--- src/rtl/uart_tx_arbiter.sv ---
// +--------------------------------------------------------------------------+
// | uart_tx_arbiter: round-robin, one-byte-per-grant sharing of a UART_TX.   |
// | Optional macro ARB_TIMEOUT_EN adds a START timeout.  Rev 1.0             |
// +--------------------------------------------------------------------------+
`timescale 1ns/1ps
`default_nettype none

module uart_tx_arbiter #(
  parameter int NREQ   = 4,
  parameter int DATA_W = 8
`ifdef ARB_TIMEOUT_EN
  , parameter int TIMEOUT = 1023
`endif
) (
  input  logic                     clk,
  input  logic                     rstn,
  input  logic [NREQ-1:0]          req,
  input  logic [NREQ*DATA_W-1:0]   req_data,
  output logic [NREQ-1:0]          ack,
  input  logic                     tx_ready,
  output logic                     tx_start,
  output logic [DATA_W-1:0]        tx_data,
  output logic [$clog2(NREQ)-1:0]  owner,
  output logic                     busy,
  output logic [15:0]              byte_cnt,
  output logic                     err
);

  localparam int IDX_W = $clog2(NREQ);

  typedef enum logic [1:0] {
    IDLE      = 2'd0,
    START     = 2'd1,
    WAIT_DONE = 2'd2
  } state_t;

  state_t             state, state_nx;
  logic [IDX_W-1:0]   rr, rr_nx;
  logic [NREQ-1:0]    ack_nx;
  logic               tx_start_nx;
  logic [DATA_W-1:0]  tx_data_nx;
  logic [IDX_W-1:0]   owner_nx;
  logic               busy_nx;
  logic [15:0]        byte_cnt_nx;
  logic               err_nx;

  logic               found_hi, found_lo, grant_valid;
  logic [IDX_W-1:0]   win_hi, win_lo, winner;
  logic [DATA_W-1:0]  win_data;

`ifdef ARB_TIMEOUT_EN
  localparam int TO_W = $clog2(TIMEOUT + 1);
  logic [TO_W-1:0]    to_cnt, to_cnt_nx;
`endif

  // Search above the pointer first, then wrap to the low indices.
  always_comb begin
    found_hi = 1'b0;
    found_lo = 1'b0;
    win_hi   = '0;
    win_lo   = '0;
    for (int i = 0; i < NREQ; i++) begin
      if (!found_hi && req[i] && (i > int'(rr))) begin
        found_hi = 1'b1;
        win_hi   = IDX_W'(i);
      end
      if (!found_lo && req[i] && (i <= int'(rr))) begin
        found_lo = 1'b1;
        win_lo   = IDX_W'(i);
      end
    end
    grant_valid = found_hi | found_lo;
    winner      = found_hi ? win_hi : win_lo;
  end

  always_comb begin
    win_data = '0;
    for (int i = 0; i < NREQ; i++) begin
      if (IDX_W'(i) == winner) begin
        win_data = req_data[i*DATA_W +: DATA_W];
      end
    end
  end

  always_comb begin
    state_nx    = state;
    rr_nx       = rr;
    ack_nx      = '0;
    tx_start_nx = tx_start;
    tx_data_nx  = tx_data;
    owner_nx    = owner;
    busy_nx     = busy;
    byte_cnt_nx = byte_cnt;
    err_nx      = 1'b0;
`ifdef ARB_TIMEOUT_EN
    to_cnt_nx   = to_cnt;
`endif
    case (state)
      IDLE: begin
        tx_start_nx = 1'b0;
        busy_nx     = 1'b0;
        if (tx_ready && grant_valid) begin
          state_nx    = START;
          tx_data_nx  = win_data;
          owner_nx    = winner;
          ack_nx      = NREQ'(1) << winner;
          tx_start_nx = 1'b1;
          busy_nx     = 1'b1;
`ifdef ARB_TIMEOUT_EN
          to_cnt_nx   = '0;
`endif
        end
      end
      START: begin
        tx_start_nx = 1'b1;
        busy_nx     = 1'b1;
        if (!tx_ready) begin
          tx_start_nx = 1'b0;
          state_nx    = WAIT_DONE;
        end
`ifdef ARB_TIMEOUT_EN
        else if (to_cnt == TO_W'(TIMEOUT)) begin
          // Transmitter never acknowledged: drop the byte but still rotate.
          err_nx      = 1'b1;
          tx_start_nx = 1'b0;
          busy_nx     = 1'b0;
          rr_nx       = owner;
          state_nx    = IDLE;
        end else begin
          to_cnt_nx   = to_cnt + TO_W'(1);
        end
`endif
      end
      WAIT_DONE: begin
        tx_start_nx = 1'b0;
        busy_nx     = 1'b1;
        if (tx_ready) begin
          byte_cnt_nx = byte_cnt + 16'd1;
          rr_nx       = owner;
          busy_nx     = 1'b0;
          state_nx    = IDLE;
        end
      end
      default: begin
        tx_start_nx = 1'b0;
        busy_nx     = 1'b0;
        state_nx    = IDLE;
      end
    endcase
  end

  always_ff @(posedge clk or negedge rstn) begin
    if (!rstn) begin
      state    <= IDLE;
      rr       <= IDX_W'(NREQ - 1);
      ack      <= '0;
      tx_start <= 1'b0;
      tx_data  <= '0;
      owner    <= '0;
      busy     <= 1'b0;
      byte_cnt <= '0;
      err      <= 1'b0;
    end else begin
      state    <= state_nx;
      rr       <= rr_nx;
      ack      <= ack_nx;
      tx_start <= tx_start_nx;
      tx_data  <= tx_data_nx;
      owner    <= owner_nx;
      busy     <= busy_nx;
      byte_cnt <= byte_cnt_nx;
      err      <= err_nx;
    end
  end

`ifdef ARB_TIMEOUT_EN
  always_ff @(posedge clk or negedge rstn) begin
    if (!rstn) begin
      to_cnt <= '0;
    end else begin
      to_cnt <= to_cnt_nx;
    end
  end
`endif

endmodule

`default_nettype wire

--- config.mk ---
export PLATFORM = ihp-sg13g2
export DESIGN_NAME = uart_tx_arbiter
export DESIGN_NICKNAME = d
export VERILOG_FILES = /design/src/rtl/uart_tx_arbiter.sv
export SDC_FILE = /design/constraint.sdc
export NUM_CORES = 1
export LEC_CHECK = 0
export BUFFER_PORTS_ARGS = -buffer_cell sg13g2_buf_2
export CAP_MARGIN = 5
export CORE_MARGIN = 24
export CORE_UTILIZATION = 40
export DETAILED_ROUTE_END_ITERATION = 10
export GPL_TIMING_DRIVEN = 0
export PLACE_DENSITY = 0.73
export SYNTH_ARGS = -nofsm -noshare
export SYNTH_HDL_FRONTEND = slang
export SYNTH_SLANG_ARGS = --single-unit
--- constraint.sdc ---
create_clock -name clk -period 1.95 [get_ports clk]
set_input_delay 0.195 -clock clk [delete_from_list [all_inputs] [get_ports clk]]
set_output_delay 0.195 -clock clk [all_outputs]
set_load 0.05 [all_outputs]
--- ihp-sg13g2_excerpts/config.mk ---
# Some lines of ihp-sg13g2/config.mk
# The design's config.mk overrides what is set with ?=.
export DONT_USE_CELLS += \
sg13g2_lgcp_1 \
sg13g2_sighold \
sg13g2_slgcp_1 \
sg13g2_dfrbp_2
export IO_PLACER_V ?= Metal2
export IO_PLACER_H ?= Metal3
export CORE_MARGIN ?= 17.5
export PLACE_DENSITY ?= 0.65
export MIN_ROUTING_LAYER    ?= Metal2
export MAX_ROUTING_LAYER    ?= Metal5
--- ihp-sg13g2_excerpts/tech.lef ---
# Some lines of ihp-sg13g2/lef/sg13g2_tech.lef
LAYER Metal2
  TYPE ROUTING ;
  DIRECTION VERTICAL ;
  PITCH 0.48 ;
  WIDTH 0.20 ;
END Metal2
LAYER Metal3
  TYPE ROUTING ;
  DIRECTION HORIZONTAL ;
  PITCH 0.42 ;
  WIDTH 0.20 ;
END Metal3
LAYER Metal4
  TYPE ROUTING ;
  DIRECTION VERTICAL ;
  PITCH 0.48 ;
  WIDTH 0.20 ;
END Metal4
LAYER Metal5
  TYPE ROUTING ;
  DIRECTION HORIZONTAL ;
  PITCH 0.42 ;
  WIDTH 0.20 ;
END Metal5
# Some lines of ihp-sg13g2/lef/sg13g2_stdcell.lef
SITE CoreSite
  CLASS CORE ;
  SIZE 0.48 BY 3.78 ;
END CoreSite
--- ihp-sg13g2_excerpts/setRC.tcl ---
# Some lines of ihp-sg13g2/setRC.tcl
# Resistance in kohm and capacitance in pF, per um of wire. Final timing uses extracted values instead.
set_layer_rc -layer Metal2 -resistance 2.53519E-03 -capacitance 1.69121E-04
set_layer_rc -layer Metal3 -resistance 1.54329E-03 -capacitance 1.82832E-04
set_layer_rc -layer Metal4 -resistance 6.31424E-04 -capacitance 1.66454E-04
set_layer_rc -layer Metal5 -resistance 6.84051E-04 -capacitance 8.57431E-05
set_wire_rc -signal -resistance 2.07259E-03 -capacitance 1.73072E-04
set_wire_rc -clock -resistance 2.48603E-03 -capacitance 1.44812E-04
--- ihp-sg13g2_excerpts/cells.lib ---
/* An excerpt, not the whole library; the values are those that the flow read. It holds, for a
   selection of cell families, the type with the most total area after synthesis. It also covers
   part of the worst setup path after synthesis. Some of that path's arcs have their delay table,
   with only the index points near the path's slews and loads. Where several tables fit an arc's
   edges, the slowest sets its delay; tables that set no delay on this path are left out. Everything
   else is left out. */
/* ihp-sg13g2/lib/sg13g2_stdcell_typ_1p20V_25C.lib */
library (sg13g2_stdcell_typ_1p20V_25C) {
  delay_model : table_lookup;
  capacitive_load_unit (1,pf);
  leakage_power_unit : "1pW";
  time_unit : "1ns";
  voltage_unit : "1V";
  nom_temperature : 25;
  nom_voltage : 1.2;
  operating_conditions (sg13g2_stdcell_typ_1p20V_25C) {
    process : 1;
    temperature : 25;
    voltage : 1.2;
  }
  lu_table_template (TIMING_DELAY_7x7ds1) {
    variable_1 : input_net_transition;
    variable_2 : total_output_net_capacitance;
  }
  cell (sg13g2_a221oi_1) {
    area : 14.5152;
    cell_leakage_power : 157.856;
    pin (Y) {
      direction : "output";
      function : "!((A1*A2)+(B1*B2)+C1)";
    }
    pin (A1) {
      direction : "input";
      capacitance : 0.00296655;
    }
    pin (A2) {
      direction : "input";
      capacitance : 0.00300247;
    }
    pin (B1) {
      direction : "input";
      capacitance : 0.00292453;
    }
    pin (B2) {
      direction : "input";
      capacitance : 0.00302059;
    }
    pin (C1) {
      direction : "input";
      capacitance : 0.0028559;
    }
  }
  cell (sg13g2_dfrbpq_1) {
    area : 48.9888;
    cell_leakage_power : 510.516;
    pin (Q) {
      direction : "output";
      function : "IQ";
    }
    pin (CLK) {
      direction : "input";
      capacitance : 0.00276968;
    }
    pin (D) {
      direction : "input";
      capacitance : 0.00141962;
    }
    pin (RESET_B) {
      direction : "input";
      capacitance : 0.00508666;
    }
    ff (IQ,IQN) {
      clear : "RESET_B'";
      clocked_on : "CLK";
      next_state : "D";
    }
  }
  cell (sg13g2_nand2_1) {
    area : 7.2576;
    cell_leakage_power : 81.2456;
    pin (Y) {
      direction : "output";
      function : "!(A*B)";
    }
    pin (A) {
      direction : "input";
      capacitance : 0.00288593;
    }
    pin (B) {
      direction : "input";
      capacitance : 0.00297812;
    }
  }
  cell (sg13g2_nand4_1) {
    area : 10.8864;
    pin (Y) {
      direction : "output";
      function : "!(A*B*C*D)";
      timing () {
        related_pin : "D";
        timing_sense : negative_unate;
        timing_type : combinational;
        cell_fall (TIMING_DELAY_7x7ds1) {
          index_1 ("0.0966, 0.174, 0.3294, 0.6408");
          index_2 ("0.001, 0.0234");
          values ( \
            "0.108794, 0.289985", \
            "0.1265, 0.313436", \
            "0.15249, 0.354015", \
            "0.187634, 0.422377" \
          );
        }
      }
    }
    pin (A) {
      direction : "input";
      capacitance : 0.00287103;
    }
    pin (B) {
      direction : "input";
      capacitance : 0.00301034;
    }
    pin (C) {
      direction : "input";
      capacitance : 0.00302907;
    }
    pin (D) {
      direction : "input";
      capacitance : 0.00299934;
    }
  }
  cell (sg13g2_nor3_2) {
    area : 16.3296;
    pin (Y) {
      direction : "output";
      function : "!(A+B+C)";
      timing () {
        related_pin : "B";
        timing_sense : negative_unate;
        timing_type : combinational;
        cell_rise (TIMING_DELAY_7x7ds1) {
          index_1 ("0.0186, 0.0966");
          index_2 ("0.001, 0.0468, 0.078");
          values ( \
            "0.0646975, 0.269395, 0.406645", \
            "0.0892436, 0.298488, 0.43628" \
          );
        }
      }
    }
    pin (A) {
      direction : "input";
      capacitance : 0.00575969;
    }
    pin (B) {
      direction : "input";
      capacitance : 0.0057518;
    }
    pin (C) {
      direction : "input";
      capacitance : 0.00557185;
    }
  }
  cell (sg13g2_or4_1) {
    area : 14.5152;
    pin (X) {
      direction : "output";
      function : "(A+B+C+D)";
      timing () {
        related_pin : "D";
        timing_sense : positive_unate;
        timing_type : combinational;
        cell_fall (TIMING_DELAY_7x7ds1) {
          index_1 ("0.0966, 0.174");
          index_2 ("0.001, 0.0234");
          values ( \
            "0.166576, 0.253652", \
            "0.190548, 0.278023" \
          );
        }
      }
    }
    pin (A) {
      direction : "input";
      capacitance : 0.00258785;
    }
    pin (B) {
      direction : "input";
      capacitance : 0.00249715;
    }
    pin (C) {
      direction : "input";
      capacitance : 0.00246439;
    }
    pin (D) {
      direction : "input";
      capacitance : 0.00238229;
    }
  }
  cell (sg13g2_xnor2_1) {
    area : 14.5152;
    cell_leakage_power : 194.767;
    pin (Y) {
      direction : "output";
      function : "!(A^B)";
      timing () {
        related_pin : "B";
        timing_sense : positive_unate;
        timing_type : combinational;
        when : "A";
        cell_fall (TIMING_DELAY_7x7ds1) {
          index_1 ("0.0186, 0.0966, 0.174");
          index_2 ("0.001, 0.0234");
          values ( \
            "0.0719399, 0.16319", \
            "0.103958, 0.197621", \
            "0.124748, 0.219568" \
          );
        }
      }
    }
    pin (A) {
      direction : "input";
      capacitance : 0.00562179;
    }
    pin (B) {
      direction : "input";
      capacitance : 0.00508831;
    }
  }
}
; The excerpt's cells in the synthesized netlist
[synth_cell_usage]
columns = lib_cell, count, area_um2
row1 = dfrbpq_1, 36, 1763.6
row2 = nand2_1, 28, 203.2
row3 = xnor2_1, 13, 188.7
row4 = a221oi_1, 10, 145.2
row5 = nand4_1, 4, 43.5
row6 = nor3_2, 1, 16.3
row7 = or4_1, 1, 14.5
row8 = types not in the excerpt (20), 85, 819.8
row9 = all cells, 178, 3194.9

; Cell delays on the worst setup path before layout
; Ideal clock, no wire load.
[synth_path_start]
path_type = register -> register
launch_clk_at_ns = 0.0000
[synth_arcs]
columns = lib_cell, arc, edge_in_out, input_transition_ns, load_pF, arc_delay_ns, t_out_ns
row1 = dfrbpq_1, CLK to Q, rise to rise, 0.0000, 0.0615, 0.3184, 0.3184
row2 = nand3_1, B to Y, rise to fall, 0.2557, 0.0051, 0.1407, 0.4591
row3 = or4_1, D to X, fall to fall, 0.1046, 0.0137, 0.2183, 0.6774
row4 = nor3_2, B to Y, fall to rise, 0.0761, 0.0208, 0.1726, 0.8500
row5 = nand4_1, D to Y, rise to fall, 0.1753, 0.0051, 0.1607, 1.0107
row6 = xnor2_1, B to Y, fall to fall, 0.1301, 0.0014, 0.1148, 1.1254
[synth_path_end]
t_arrival_ns = 1.1254
required_ns = 1.8204
path_slack_ns = 0.6950

==> summary.md <==
| Metric | Value |
|---|---|
| Post-Syn Area | ~3200 µm² |
| ANT cells | 0 |
| Via count | around 1500 |
| Ys flop type | dfrbpq_1 |
| Normalized max-slew margin | between 90% and 100% |
| GRT Resource Usage Total | between 5 and 6% |
| Tapcell Cnt | 0 |
| Critical Path Source | rr[0] |
| Type of destination of the critical path | flip-flop |
| Synth cell types | 27 |
| Die area | roughly 19000 µm² |
| Metal4 WL | a little over 90 µm |
| GRT overflow | 0 |
| IO Pins | 72 |
| Setup Buffers After CTS | 0 |
| First-pass DRT Iterations | 4 |
| Pin count of the biggest net entering global routing | 9 |
| P_leak | approximately 230 nW |
| Post-place setup slack | ~0.29 ns |
| Seq cells post-synth | 36 |
| Hold Buf Count CTS | 0 |
| Measured slew at the worst slew-check pin | between 0.2 and 0.25 ns |
| Data required, critical path | a little over 2 ns |
| Status | finished, final reports clean |
| Slew Limit Fails | 0 |
| Post-layout net count | 311 |
| Power density over cell area | 641 nW/µm² |
| Clock Latency Late Sink | between 0.2 and 0.25 ns |
| VDD IR-drop max | ~7.5 mV |
| Final setup fails | 0 |
| RR Endpoint | tx_data[5] |
| First-pass GRT wire length | between 10000 and 15000 µm |
| CTS tree | done |
| Synth area leader | dfrbpq_1 |
| Row Count | 22 |
| CTS Buffer Depth | 2 |
| Crit path max fanout | 8 |
| Fin. Hold Viols | 0 |
| Flip-flop and latch area | roughly 1800 µm² |
| Synth top area share | between 50% and 60% |
| Syn Nets | roughly 220 |
| # resized after CTS | 0 |
| Fmax | approximately 610 MHz |
| Setup TNS | 0 ns |
| Kind of critical path | flip-flop to flip-flop |
| Worst r2r src | rr[0] |
| Antenna violations before repair | 0 |
| Worst setup path end | tx_data[5] |
| Share of layout cells above drive strength 1 | 31.0% |
| Fillers | ~410 |
| Placer Congestion | 0.524 |
| Final Cell Area | 4080 µm² |
| Final Critical Period | ~1.6 ns |
| Seq/Total Area, Yosys | a little under three fifths |
| Placed cell area | 3920 µm² |
| Worst reg2reg path depth | 10 |
| H-Tree Depth | 3 |
| Num CTS Buffers | 9 |
| Worst path arrival time | about 1.7 ns |
| Chip Width | 137 µm |
| Most frequent cells in the layout | 74 x buf_2, 36 x dfrbpq_1, 28 x nand2_1, 19 x inv_1, 16 x buf_1 |
| WL/cell | ~27 µm |
| Worst setup SP type | flip-flop |
| Syn-to-layout area delta | 27.6% |
| Vias in the first global route | ~1600 |
| DR WL Metal3 | ~3400 µm |
| Starting DRC count in detailed routing | 71 |
| RSZ-0062 raised after global routing | false |
| Synth area leaders | dfrbpq_1 55%, nand2_1 6.4%, xnor2_1 5.9%, a221oi_1 4.5%, mux2_1 4.5% |
| Post-Synthesis Cells | approximately 180 |
| Core area | 7420 µm² |
| HP Class | input pin to flip-flop |
| Die height | approximately 140 µm |
| Final cycle utilization of the critical path | 83.7% |
| Worst setup margin | 0.318 ns |
| Multi-input logic area | between 1000 and 1500 µm² |
| Root Driver | buf_4 |
| Metal2 wire length | between 3000 and 4000 µm |
| Commonest non-fill, non-tap cell in the layout | buf_2 |
| Number of remaining DRC errors | 0 |
| Detailed placer's ending HPWL | approximately 6100 µm |
| Initial core utilization | 43.0% |
| Total routed wirelength | around 7400 µm |
| Max-Cap Viols | 0 |
| Worst R2R Setup Slack | ~0.32 ns |
| Port Buf Inserts | 70 |
| Detail Route Antenna Nets | 0 |
| Reg clk slew, reported paths | 0.04 ns |
| Max-fanout violation count | 0 |
| Syn Area/Cell | approximately 18 µm² |
| Yosys warns | 1 |
| CTS Sinks | 36 |
| Setup Skew | 0.00866 ns |
| Via/cell ratio | 5.44 |
per-stage QoR:
step | instances | hold slack [ns] | total power [W] | util [%]
floorplan | 178 | 0.251 | 0.00199 | -
global placement | 248 | 0.271 | 0.00225 | 51.6
detailed placement | 261 | 0.283 | 0.00230 | 52.9
CTS | 274 | 0.113 | 0.00264 | 54.9
global route | 274 | 0.106 | 0.00275 | 54.9
finish | 274 | 0.116 | 0.00261 | 54.9
worst min path at each step:
stage          cells after the start      endpoint         start  slack, ns
6_report                           2      state[1]      tx_ready       0.12
5_1_grt                            2      state[1]      tx_ready       0.11
4_1_cts                            2      state[1]      tx_ready       0.11
3_5_place_dp                       1  byte_cnt[15]  byte_cnt[15]       0.28
3_3_place_gp                       1  byte_cnt[15]  byte_cnt[15]       0.27
2_1_floorplan                      1      state[1]      tx_ready       0.25
layout make-up:
type / instances / area share [%]
Sequential cell: 36 / 43.3
Inverter: 15 / 2.00
Clock inverter: 4 / 0.534
Buffer: 8 / 1.78
Clock buffer: 9 / 3.20
Multi-Input combinational cell: 118 / 31.2
Timing Repair Buffer: 83 / 17.9
Tie cell: 1 / 0.178
where the power goes:
group / internal, W / total [W] / switching, W
clock network: 0.000175 / 0.000338 / 0.000163
logic: 0.000320 / 0.000903 / 0.000583
registers: 0.00128 / 0.00137 / 0.0000895
critical path, stage by stage, from the launching register on:
cell      delay (ns)
dfrbpq_1        0.23
a21oi_1         0.13
a221oi_1        0.18
buf_2           0.12
buf_1           0.17
o21ai_1         0.09
buf_2           0.12
buf_2           0.10
buf_1           0.16
a221oi_1        0.13
a22oi_1         0.08
registers in the layout (all words and copies together), names as in the netlist:
signal / cells
ack: 4
owner: 2
tx_data: 8
busy: 1
tx_start: 1
byte_cnt: 16
rr: 2
state: 2
kinds of logic (layout without fill, tap and decap cells):
| group | Yosys count | in the layout | synth area share, % |
|---|---|---|---|
| flops | 36 | 36 | 55.2 |
| xor+xnor | 17 | 17 | 7.72 |
| compound gates | 30 | 30 | 10.8 |
| simple gates | 63 | 63 | 16.7 |
| mux | 8 | 8 | 4.54 |
| other cells | 1 | 1 | 0.227 |
| buf+inv | 23 | 119 | 4.83 |
synth_stat cells, types with 2 or more instances:
master / number
a21oi_1: 2
a221oi_1: 10
a22oi_1: 8
and2_1: 4
buf_1: 3
buf_2: 4
dfrbpq_1: 36
inv_1: 15
mux2_1: 8
nand2_1: 28
nand2b_1: 4
nand3_1: 3
nand4_1: 4
nor2_1: 8
nor2b_1: 3
nor3_1: 3
o21ai_1: 9
or2_1: 2
xnor2_1: 13
xor2_1: 4
per-layer routing:
layer / vias to the layer above / share of wire [%] / GRT usage (%)
Metal1: 825 / - / -
Metal2: 646 / 52 / 12.9
Metal3: 19 / 46 / 8.91
Metal4: 0 / 1.2 / 0.0720
Metal5: - / 0 / 0
Note: power is estimated with default switching activity, not from simulation.
